===== config.mk =====
export PLATFORM = ihp-sg13g2
export DESIGN_NAME = uart_rx_param
export DESIGN_NICKNAME = d
export VERILOG_FILES = /design/src/rtl/uart_rx_param.sv
export SDC_FILE = /design/constraint.sdc
export NUM_CORES = 1
export LEC_CHECK = 0
export BUFFER_PORTS_ARGS = -buffer_cell sg13g2_buf_2
export CORE_ASPECT_RATIO = 0.7
export CORE_UTILIZATION = 55
export DETAILED_ROUTE_END_ITERATION = 8
export PLACE_DENSITY = 0.79
export SYNTH_ARGS = -nofsm -noshare
export SYNTH_HDL_FRONTEND = slang
export SYNTH_SLANG_ARGS = --single-unit
export TNS_END_PERCENT = 100

===== constraint.sdc =====
create_clock -name clk -period 1.5 [get_ports clk]
set_input_delay 0.3 -clock clk [delete_from_list [all_inputs] [get_ports clk]]
set_output_delay 0.3 -clock clk [all_outputs]
set_load 0.005 [all_outputs]

===== src/rtl/uart_rx_param.sv =====
// Parametrised UART receiver: 2-flop synchroniser, start-glitch rejection, parity/framing/overrun
// reporting, valid/ready output. Define UART_RX_MAJORITY_EN for 3-sample majority voting.
module uart_rx_param #(
    parameter int CLOCK     = 50000000,
    parameter int RATE      = 9600,
    parameter int DATA_BITS = 8,
    parameter int PARITY    = 0,
    parameter int STOP_BITS = 1
) (
    input  logic                 clk,
    input  logic                 reset,
    input  logic                 rxd,
    input  logic                 rx_ready,
    output logic [DATA_BITS-1:0] rx_data,
    output logic                 rx_valid,
    output logic                 rx_frame_err,
    output logic                 rx_parity_err,
    output logic                 rx_overrun,
    output logic                 rx_busy
);
    localparam int DIV  = CLOCK / RATE;
    localparam int HALF = DIV / 2;
    localparam int CW   = $clog2(DIV + 1);
    localparam logic [CW-1:0] DIV_M1  = CW'(DIV - 1);
    localparam logic [CW-1:0] HALF_M1 = CW'(HALF - 1);
    localparam logic [3:0]    LAST_IDX = 4'(DATA_BITS - 1);

    localparam logic [2:0] IDLE  = 3'd0;
    localparam logic [2:0] START = 3'd1;
    localparam logic [2:0] DATA  = 3'd2;
    localparam logic [2:0] PAR   = 3'd3;
    localparam logic [2:0] STOP  = 3'd4;
    localparam logic [2:0] BRK   = 3'd5;

    logic                 s1_q, rxd_s_q, h1_q;
    logic                 samp, fall, expire, complete;
    logic [2:0]           state_q, state_d;
    logic [CW-1:0]        cnt_q, cnt_d;
    logic [3:0]           idx_q, idx_d;
    logic                 stop_q, stop_d;
    logic [DATA_BITS-1:0] shf_q, shf_d;
    logic                 ferr_q, ferr_d, perr_q, perr_d;
    logic [DATA_BITS-1:0] data_q;
    logic                 valid_q, fe_q, pe_q, ovr_q;

    always_ff @(posedge clk or posedge reset) begin
        if (reset) begin
            s1_q    <= 1'b1;
            rxd_s_q <= 1'b1;
            h1_q    <= 1'b1;
        end else begin
            s1_q    <= rxd;
            rxd_s_q <= s1_q;
            h1_q    <= rxd_s_q;
        end
    end

`ifdef UART_RX_MAJORITY_EN
    // Edge detect runs one cycle late so every expiry lands on centre+1 with the full window in hand.
    logic h2_q;
    always_ff @(posedge clk or posedge reset) begin
        if (reset) h2_q <= 1'b1;
        else       h2_q <= h1_q;
    end
    assign samp = (rxd_s_q & h1_q) | (rxd_s_q & h2_q) | (h1_q & h2_q);
    assign fall = !h1_q && h2_q;
`else
    assign samp = rxd_s_q;
    assign fall = !rxd_s_q && h1_q;
`endif

    assign expire = (cnt_q == '0);

    always_comb begin
        state_d  = state_q;
        cnt_d    = expire ? cnt_q : cnt_q - 1'b1;
        idx_d    = idx_q;
        stop_d   = stop_q;
        shf_d    = shf_q;
        ferr_d   = ferr_q;
        perr_d   = perr_q;
        complete = 1'b0;
        case (state_q)
            IDLE: begin
                cnt_d = '0;
                if (fall) begin
                    state_d = START;
                    cnt_d   = HALF_M1;
                end
            end
            START: if (expire) begin
                if (samp) begin
                    state_d = IDLE;
                end else begin
                    state_d = DATA;
                    idx_d   = '0;
                    cnt_d   = DIV_M1;
                    ferr_d  = 1'b0;
                    perr_d  = 1'b0;
                end
            end
            DATA: if (expire) begin
                // LSB arrives first, so after DATA_BITS right shifts it sits at bit 0.
                shf_d = {samp, shf_q[DATA_BITS-1:1]};
                cnt_d = DIV_M1;
                if (idx_q == LAST_IDX) begin
                    state_d = (PARITY != 0) ? PAR : STOP;
                    stop_d  = 1'b0;
                end else begin
                    idx_d = idx_q + 4'd1;
                end
            end
            PAR: if (expire) begin
                perr_d  = (^shf_q) ^ samp ^ 1'(PARITY == 1);
                state_d = STOP;
                cnt_d   = DIV_M1;
                stop_d  = 1'b0;
            end
            STOP: if (expire) begin
                if (!samp) ferr_d = 1'b1;
                cnt_d = DIV_M1;
                if (stop_q == 1'(STOP_BITS - 1)) begin
                    complete = 1'b1;
                    state_d  = samp ? IDLE : BRK;
                end else begin
                    stop_d = 1'b1;
                end
            end
            BRK: if (samp) state_d = IDLE;
            default: state_d = IDLE;
        endcase
    end

    always_ff @(posedge clk or posedge reset) begin
        if (reset) begin
            state_q <= IDLE;
            cnt_q   <= '0;
            idx_q   <= '0;
            stop_q  <= 1'b0;
            shf_q   <= '0;
            ferr_q  <= 1'b0;
            perr_q  <= 1'b0;
        end else begin
            state_q <= state_d;
            cnt_q   <= cnt_d;
            idx_q   <= idx_d;
            stop_q  <= stop_d;
            shf_q   <= shf_d;
            ferr_q  <= ferr_d;
            perr_q  <= perr_d;
        end
    end

    always_ff @(posedge clk or posedge reset) begin
        if (reset) begin
            data_q  <= '0;
            valid_q <= 1'b0;
            fe_q    <= 1'b0;
            pe_q    <= 1'b0;
            ovr_q   <= 1'b0;
        end else begin
            ovr_q <= 1'b0;
            if (complete) begin
                if (!valid_q || rx_ready) begin
                    data_q  <= shf_q;
                    fe_q    <= ferr_d;
                    pe_q    <= perr_q;
                    valid_q <= 1'b1;
                end else begin
                    ovr_q <= 1'b1;
                end
            end else if (valid_q && rx_ready) begin
                valid_q <= 1'b0;
            end
        end
    end

    assign rx_data       = data_q;
    assign rx_valid      = valid_q;
    assign rx_frame_err  = fe_q;
    assign rx_parity_err = pe_q;
    assign rx_overrun    = ovr_q;
    assign rx_busy       = (state_q != IDLE);
endmodule


==> impl_results.md, run 1 <==
- Reg area: 2200 sq um
- Fmax: 0.734 GHz
- R2R Setup Slk: 140 ps
- Vias in the first global route: 1,716
- Setup CP Type: reg -> reg
- ANT nets after route: 0
- Setup TNS: 0 ps
- Fin crit share: 90.9%
- Skew final: 6.70 ps
- H-tree levels: 3
- Drt first pass iters: 4
- Critical Path, Cell by Cell: nor4_2 -> nand4_1 -> buf_1 -> nor2_1 -> nor4_1 -> nor4_1
- Drt initial violations: 129
- Initial antenna violation count: 0
- Top cell family by delay on the critical path: simple AND/OR/NAND/NOR gates
- Min Tclk post-route: 1360 ps
- Synth Instances: 209
- WL/cell: 23.0 um
- HP Class: in -> reg
- Unique masters post-synth: 31
- Min setup slack post-route: 137 ps
- Max-fanout violation count: 0
- CORE AREA: 6860 sq um
- Num tapcells: 0
- Synth Warn #: 1
- Critical path fanouts, max: 7
- Ant diodes: 0
- Synthesized net count: 213
- Post-synth top area share: 55.6%
- Full die area: 14,500 sq um
- Global-route wire length before repair: 9.94 mm
- Pin count of the biggest net entering global routing: 9
- WL final: 5.86 mm
- Least-Margin Pin Slew: 253 ps
- Crit path buffers/inverters: 1
- CTS tree: done
- Syn_area_per_cell: 19.0 sq um
- Number of I/O pins: 17
- Critical Path Start Type: register
- Most common cell on crit path: nor4_1
- Clk slew on worst S/H paths: 50 ps
- Leak pwr: 0.178 uW
- Num rows: 18
- Yosys reg bits: 45
- Port bufs: 16
- Vias/cell: 6.36
- Routability congestion estimate: 0.482
- Post-DP HPWL: 4.47 mm
- Worst r2r src: cnt_q[0]$_DFF_PP0_
- Die W: 137 um
- Filler cells: 351
- DR WL Metal3: 3.02 mm
- Reg2reg path depth: 6
- DRC Markers: 0
- Slowest CP cell: nor4_2
- R2R Path End: cnt_q[12]$_DFF_PP0_
- Clk sink count: 45
- Metal4 WL: 173 um
- Leading cell type in the layout, fill and taps excluded: dfrbpq_1
- Multi-input gate area: 1610 sq um
- Post-CTS setup buffer count: 0
- Tot Pwr: 3170 uW
- Dpl ws: 183 ps
- Outcome: complete, no violations
- GRT Resource Usage Total: 6.20%
- Metal2 wire length: 2.64 mm
- Main synth FF type: dfrbpq_1
- Hold Fails Final Rpt: 0
- TritonCTS buffer count: 9
- PwrDens: 727 nW/um^2
- Hold Buf Count CTS: 0
- Clk Latency, worst-skew pair: 230 ps
- Root Buffer: buf_4
- Relative max-transition margin: 89.9%
- Crit path to: cnt_q[12]$_DFF_PP0_
- DIE HEIGHT: 106 um
- RSZ-0062 raised after global routing: false
- Seq/Total Area, Yosys: 55.6%
- CTS resizes: 0
- Synth area leader: dfrbpq_1
- Congestion Overflow GR: 0
- Peak supply drop: 5310 uV
- Synth-to-Final Area Change: 9.78%
- Most frequent cells in the layout: dfrbpq_1 (45), o21ai_1 (20), buf_2 (20), buf_1 (20)
- Crit path arrival time: 1450 ps
- Ratio of cells with drive above 1 in the final layout: 13.7%
- Detailed-route via count: 1,622
- CP endpoint kind: register
- Syn Std Cell Area: 3970 sq um
- Maxcap violations: 0
- Final core utilization: 63.5%
- Worst EP required: 1590 ps
- Critical Path Source: cnt_q[0]$_DFF_PP0_
- Clock Path Buffers: 2
- Max Transition Viols Final: 0
- CP peak stage delay: 260 ps
- WP depth: 6
- Setup violations, final: 0
- Initial core utilization: 57.9%
- Nets: 258
- Synth area leaders: dfrbpq_1 (56%), mux2_1 (7.8%), o21ai_1 (4.6%), xnor2_1 (4.4%), a21oi_1 (3.4%)
- Hold_sp: rxd
==> stage by stage <==
step	hold slack (ps)	instances	instance area, sq um
floorplan	184	209	3970
global placement	185	243	4210
detailed placement	191	243	4210
CTS	158	255	4360
global route	148	255	4360
finish	175	255	4360
==> cells in the mapped netlist (all sizes together) (4+ instances only) <==
cell type	n
dfrbpq	45
o21ai	20
mux2	17
nand2	17
nor2	16
a21oi	15
xnor2	12
inv	10
buf	7
nand3	7
nor3	7
nor4	6
a21o	4
nand4	4
nor2b	4
or2	4
==> power by group <==
| group | total (uW) | internal (uW) | switching, uW |
|---|---|---|---|
| Combinational | 662 | 275 | 387 |
| Clock | 480 | 226 | 254 |
| Sequential | 2030 | 1890 | 135 |
==> worst min path at each step <==
stage                                   end  cells past startpoint  slack (ps)
after floorplan           rxd_s_q$_DFF_PP1_                      0         180
after global placement    rxd_s_q$_DFF_PP1_                      0         190
after detailed placement  rxd_s_q$_DFF_PP1_                      0         190
after CTS                    s1_q$_DFF_PP1_                      2         160
after global routing         s1_q$_DFF_PP1_                      2         150
final                        s1_q$_DFF_PP1_                      2         170
==> metal layers <==
layer	part of all wire (%)	track usage (%)
Metal5	0.46	0
Metal4	3.0	0.230
Metal3	52	11.4
Metal2	45	13.4
==> state kept, by name, indices dropped and copies added, names as in the netlist <==
register,flops
rx_overrun,1
rx_parity_err,1
rx_data,8
perr_q,1
ferr_q,1
rx_valid,1
cnt_q,13
shf_q,8
rxd_s_q,1
h1_q,1
s1_q,1
rx_frame_err,1
idx_q,4
state_q,3
==> cells by family (layout without fill, tap and decap cells) <==
family                    after synthesis  after routing  share of synthesized area [%]
xor gates and xnor gates               13             13                           4.76
DFF                                    45             45                           55.6
buffers and inverters                  17             63                           3.89
AOI/OAI and AO/OA                      40             40                           9.56
muxes                                  17             17                           7.77
and+or+nand+nor                        77             77                           18.5
==> final cells by class <==
type                       instances  share of cell area [%]
clock inverter                     3                   0.375
clock buffer                       9                    3.00
sequential                        45                    50.6
multi-input combinational        147                    36.9
timing repair buffer              41                    7.83
inverter                          10                    1.25
(Power assumes the default switching activity.)
==> run 2, diff against run 1 <==
--- a/config.mk
+++ b/config.mk
@@ -6,10 +6,12 @@
 export NUM_CORES = 1
 export LEC_CHECK = 0
 export BUFFER_PORTS_ARGS = -buffer_cell sg13g2_buf_2
+export CELL_PAD_IN_SITES_DETAIL_PLACEMENT = 1
+export CELL_PAD_IN_SITES_GLOBAL_PLACEMENT = 2
 export CORE_ASPECT_RATIO = 0.7
-export CORE_UTILIZATION = 55
+export CORE_UTILIZATION = 41
 export DETAILED_ROUTE_END_ITERATION = 8
-export PLACE_DENSITY = 0.79
+export PLACE_DENSITY = 0.82
 export SYNTH_ARGS = -nofsm -noshare
 export SYNTH_HDL_FRONTEND = slang
 export SYNTH_SLANG_ARGS = --single-unit
==> impl_results.md, run 2 (synthesis results as in run 1) <==
- Outcome: complete, no violations
- Fin crit share: 90.4% (-0.44 points)
- Clock Path Buffers: 2 (unchanged)
- HP Class: in -> reg
- Port bufs: 16 (unchanged)
- Initial core utilization: 42.7% (-15 points)
- Leading cell type in the layout, fill and taps excluded: dfrbpq_1
- Least-Margin Pin Slew: 231 ps (-22.3 ps)
- Drt initial violations: 55 (-57%)
- Ratio of cells with drive above 1 in the final layout: 13.4% (-0.34 points)
- Hold Buf Count CTS: 0 (unchanged)
- Initial antenna violation count: 0 (unchanged)
- Max Transition Viols Final: 0 (unchanged)
- CTS tree: done
- Detailed-route via count: 1,576 (-2.8%)
- Setup violations, final: 0 (unchanged)
- Clk slew on worst S/H paths: 50 ps (about the same)
- PwrDens: 730 nW/um^2 (+0.39%)
- Peak supply drop: 7660 uV (+44%)
- Synth-to-Final Area Change: 10.2%
- Clk sink count: 45 (unchanged)
- CORE AREA: 9300 sq um (+36%)
- Pin count of the biggest net entering global routing: 9 (unchanged)
- TritonCTS buffer count: 9 (unchanged)
- Ant diodes: 0 (unchanged)
- Nets: 257 (-0.39%)
- Min Tclk post-route: 1360 ps (-6.60 ps)
- Congestion Overflow GR: 0 (unchanged)
- Max reg flops: 13 (unchanged)
- Vias/cell: 6.20 (-2.5%)
- H-tree levels: 3 (unchanged)
- WL/cell: 26.0 um (+13%)
- RSZ-0062 raised after global routing: false
- Full die area: 17,900 sq um (+24%)
- Routability congestion estimate: 0.454 (-5.8%)
- Maxcap violations: 0 (unchanged)
- Max-fanout violation count: 0 (unchanged)
- Skew final: 3.11 ps (-3.59 ps)
- Critical path fanouts, max: 7 (unchanged)
- DIE HEIGHT: 117 um (+11%)
- GRT Resource Usage Total: 5.44% (-0.77 points)
- CP endpoint kind: register
- Die W: 153 um (+12%)
- Number of I/O pins: 17 (unchanged)
- Num rows: 21 (+3)
- Num tapcells: 0 (unchanged)
- Setup TNS: 0 ps (unchanged)
- ANT nets after route: 0 (unchanged)
- Vias in the first global route: 1,754 (+2.2%)
- Fmax: 0.737 GHz (+0.49%)
- Hold Fails Final Rpt: 0 (unchanged)
- Leak pwr: 0.309 uW (+74%)
- Post-DP HPWL: 5.12 mm (+14%)
- Relative max-transition margin: 90.8% (+0.89 points)
- Root Buffer: buf_4
- Drt first pass iters: 3 (-1)
- Most frequent cells in the layout: dfrbpq_1 (45), o21ai_1 (20), buf_1 (20)
- Worst EP required: 1590 ps (about the same)
- Clk Latency, worst-skew pair: 230 ps (about the same)
- Final core utilization: 47.0% (-17 points)
- Global-route wire length before repair: 10.9 mm (+10%)
- Critical Path Start Type: register
- Setup CP Type: reg -> reg
- DRC Markers: 0 (unchanged)
- WL final: 6.60 mm (+13%)
- Most flop-heavy register: cnt_q
- Crit path arrival time: 1450 ps (about the same)
-- run 2: area by class of cell --
type | count | area (sq um)
clock buffer | 9 | 131
clock inverter | 3 | 16.3
fill | 613 | 4930
inverter | 10 | 54.4
multi-input combinational | 147 | 1610
sequential | 45 | 2200
timing repair buffer | 40 | 356
-- run 2: report_power, final --
| part | internal (uW) | switching, uW |
|---|---|---|
| Clock | 226 | 262 |
| Sequential | 1890 | 135 |
| Combinational | 284 | 392 |
| Total | 2400 | 790 |
-- run 2: what timing repair did --
item / 4_1_cts / 5_1_grt
endpoints found under the setup margin: 0 / 3
setup buffers: 0 / 2
gates resized for setup: 0 / 0
-- run 2: worst max-delay path: stages, from the launching register on --
cell and delay, ps:
dfrbpq_1 220, nor4_2 220, nand4_1 150, buf_1 170
buf_1 120, nor2_1 140, nor4_1 70, nor4_1 130
-- run 2: path summary, 6_finish.rpt --
check / from / to / slack [ps] / cells after the start
setup / recovery: cnt_q[10]$_DFF_PP0_ / cnt_q[12]$_DFF_PP0_ / 140 / 7
hold / removal: rxd / s1_q$_DFF_PP1_ / 170 / 2
setup reg to reg: cnt_q[10]$_DFF_PP0_ / cnt_q[12]$_DFF_PP0_ / 140 / 7
hold reg to reg: s1_q$_DFF_PP1_ / rxd_s_q$_DFF_PP1_ / 200 / 0
max in group asynchronous: reset / rx_data[3]$_DFFE_PP0P_ / 730 / 4
min in group asynchronous: reset / s1_q$_DFF_PP1_ / 460 / 2
-- run 2: metal layers --
metal / GRT usage [%] / routed length [um]
Metal5: 0 / 0
Metal4: 0 / 0
Metal3: 9.93 / 3390
Metal2: 12.0 / 3210
-- run 2: metrics by stage --
step | hold slack, ps | instances | worst slack, ps | power, uW | instance area (sq um)
floorplan | 184 | 209 | 207 | 2510 | 3970
global placement | 184 | 240 | 133 | 2710 | 4210
detailed placement | 186 | 240 | 130 | 2720 | 4210
CTS | 158 | 252 | 119 | 3200 | 4360
global route | 142 | 254 | 2.71 | 3370 | 4370
finish | 170 | 254 | 144 | 3190 | 4370
==> run 3, diff against run 2 <==
--- a/config.mk
+++ b/config.mk
@@ -5,11 +5,12 @@
 export SDC_FILE = /design/constraint.sdc
 export NUM_CORES = 1
 export LEC_CHECK = 0
+export ABC_AREA = 1
 export BUFFER_PORTS_ARGS = -buffer_cell sg13g2_buf_2
 export CELL_PAD_IN_SITES_DETAIL_PLACEMENT = 1
 export CELL_PAD_IN_SITES_GLOBAL_PLACEMENT = 2
 export CORE_ASPECT_RATIO = 0.7
-export CORE_UTILIZATION = 41
+export CORE_UTILIZATION = 39
 export DETAILED_ROUTE_END_ITERATION = 8
 export PLACE_DENSITY = 0.82
 export SYNTH_ARGS = -nofsm -noshare
==> impl_results.md, run 3 <==
- TritonCTS buffer count: 9 (unchanged)
- Nets: 311 (+21%)
- Relative max-transition margin: 90.3% (-0.49 points)
- Syn Std Cell Area: 3860 sq um (-2.7%)
- CORE AREA: 9410 sq um (+1.2%)
- Skew final: 4.83 ps (+1.71 ps)
- Max reg flops: 13 (unchanged)
- Max-fanout violation count: 0 (unchanged)
- Setup violations, final: 0 (unchanged)
- Outcome: complete, no violations
- Leading cell type in the layout, fill and taps excluded: nand2_1
- Synth area leader: dfrbpq_1
- Peak supply drop: 7490 uV (-2.1%)
- HP Class: in -> reg
- Count leader, synth: nand2_1
- Setup CP Type: reg -> reg
- Clk Latency, worst-skew pair: 230 ps (about the same)
- Port bufs: 16 (unchanged)
- Full die area: 18,200 sq um (+1.6%)
- Post-synth top area share: 57.1% (+1.6 points)
- Ratio of cells with drive above 1 in the final layout: 15.3% (+1.9 points)
- Crit path buffers/inverters: 3 (+1)
- GRT Resource Usage Total: 5.16% (-0.28 points)
- Crit path arrival time: 1570 ps (+120 ps)
- Detailed-route via count: 1,755 (+11%)
- CP peak stage delay: 190 ps (-30 ps)
- Number of I/O pins: 17 (unchanged)
- Synthesized net count: 246 (+15%)
- Unique masters post-synth: 20 (-35%)
- Syn_area_per_cell: 15.9 sq um (-16%)
- DIE HEIGHT: 118 um (+0.78%)
- Fmax: 0.684 GHz (-7.3%)
- Routability congestion estimate: 0.463 (+1.9%)
- Num rows: 21 (unchanged)
- Maxcap violations: 0 (unchanged)
- Global-route wire length before repair: 10.8 mm (-1.7%)
- Initial core utilization: 41.0% (-1.7 points)
- Most flop-heavy register: cnt_q
- PwrDens: 788 nW/um^2 (+8.0%)
- Leak pwr: 0.295 uW (-4.4%)
- Clk slew on worst S/H paths: 50 ps (about the same)
- Tot Pwr: 3540 uW (+11%)
- RSZ-0062 raised after global routing: true
- Pin count of the biggest net entering global routing: 9 (unchanged)
- Congestion Overflow GR: 0 (unchanged)
- Slowest CP cell: dfrbpq_2
- DRC Markers: 0 (unchanged)
- Seq/Total Area, Yosys: 57.1% (+1.6 points)
- Initial antenna violation count: 0 (unchanged)
- Fin cells: 308 (+21%)
- Drt first pass iters: 4 (+1)
- WL/cell: 22.6 um (-13%)
- ANT nets after route: 0 (unchanged)
- Final core utilization: 47.7% (+0.66 points)
- Main synth FF type: dfrbpq_1
- Yosys reg bits: 45 (unchanged)
- Post-DP HPWL: 5.11 mm (about the same)
- Dpl cells: 278 (+16%)
- Critical path fanouts, max: 6 (-1)
- Max Transition Viols Final: 0 (unchanged)
- WL final: 6.96 mm (+5.5%)
- CP endpoint kind: register
- Vias in the first global route: 1,825 (+4.0%)
- Clock Path Buffers: 2 (unchanged)
- Synth Warn #: 1 (unchanged)
- Critical Path, Cell by Cell: nor2_2 -> nand3_1 -> nor3_2 -> nand3_1 -> nor3_2 -> buf_2 -> buf_1 -> nor2_1 -> inv_1 -> o21ai_1
- Min Tclk post-route: 1460 ps (+107 ps)
- Vias/cell: 5.70 (-8.2%)
- Most frequent cells after synthesis: nand2_1 (50), dfrbpq_1 (45), inv_1 (36)
- Synth area leaders: dfrbpq_1 (57%), nand2_1 (9.4%), o21ai_1 (8.2%), inv_1 (5.1%), xnor2_1 (3.4%)
- Top cell family by delay on the critical path: simple AND/OR/NAND/NOR gates
- Synth Instances: 242 (+16%)
- Clk sink count: 45 (unchanged)
- CTS tree: done
- Root Buffer: buf_4
- Critical Path Start Type: register
- Hold Buf Count CTS: 0 (unchanged)
- Synth-to-Final Area Change: 16.3%
- Setup TNS: 0 ps (unchanged)
- Most frequent cells in the layout: nand2_1 (47), dfrbpq_1 (43), inv_1 (39)
- Num tapcells: 0 (unchanged)
- Ant diodes: 0 (unchanged)
- Hold Fails Final Rpt: 0 (unchanged)
- Worst EP required: 1610 ps (+20 ps)
- Least-Margin Pin Slew: 243 ps (+12.2 ps)
- Die W: 154 um (+0.86%)
- Drt initial violations: 80 (+45%)
- H-tree levels: 3 (unchanged)
- Filler cells: 669 (+9.1%)
- Fin crit share: 97.5% (+7.1 points)
run 3: cell types whose count changed after synthesis, sizes merged, moves of 5 or more:
cell and change:
inv +27, mux2 -17, nand2 +36, nor4 -5
o21ai +15
run 3: worst register-to-register path, stage by stage (launching register included):
cell and delay (ps):
dfrbpq_2 190, nor2_2 80, nand3_1 140, nor3_2 130, nand3_1 170, nor3_2 170
buf_2 120, buf_1 80, nor2_1 40, inv_1 130, o21ai_1 90
run 3: final cells by class:
type                       instances  area [sq um]  share of cell area [%]
sequential                        45          2210                    49.2
clock buffer                       9           131                    2.91
clock inverter                     3          16.3                   0.364
inverter                          37           203                    4.53
multi-input combinational        157          1420                    31.6
timing repair buffer              57           510                    11.4
run 3: power by group:
part           switching, uW  total (uW)  internal [uW]
Clock                    262         489            227
Combinational            599         973            374
Sequential               114        2080           1960
Total                    975        3540           2560
run 3: cell families after synthesis:
kind of cell	Yosys count	share of synthesized area, %
flip-flops	45	57.1
buffers and inverters	40	6.39
XOR/XNOR	13	4.89
AO/OA/AOI/OAI	48	11.4
AND/OR/NAND/NOR	96	20.2
run 3: worst paths after layout:
path                                    start                    to  slack, ps  cells past startpoint
min reg2reg                    s1_q$_DFF_PP1_     rxd_s_q$_DFF_PP1_        200                      0
max in group asynchronous               reset    cnt_q[4]$_DFF_PP0_        730                      4
min                                       rxd        s1_q$_DFF_PP1_        180                      2
min in group asynchronous               reset  shf_q[2]$_DFFE_PP0P_        400                      2
max reg2reg                cnt_q[1]$_DFF_PP0_   cnt_q[11]$_DFF_PP0_         40                     10
max                        cnt_q[1]$_DFF_PP0_   cnt_q[11]$_DFF_PP0_         40                     10
run 3: stage by stage:
step	cell area, sq um	hold WS, ps	setup WS [ps]
2_1_floorplan	3860	184	80.7
3_3_place_gp	4170	186	159
3_5_place_dp	4170	188	86.3
4_1_cts	4310	171	58.5
5_1_grt	4490	167	-76.0
6_report	4490	180	37.0
run 3: routing by layer:
metal / wire length, um / global-route usage (%) / vias to the layer above
Metal1: - / - / 936
Metal2: 3520 / 11.6 / 807
Metal3: 3380 / 9.24 / 9
Metal4: 28 / 0 / 3
Metal5: 35 / 0 / -
run 3: repair_timing:
action | 4_1_cts | 5_1_grt
setup buffers | 0 | 20
endpoints found under the setup margin | 0 | 29
gates resized for setup | 0 | 11
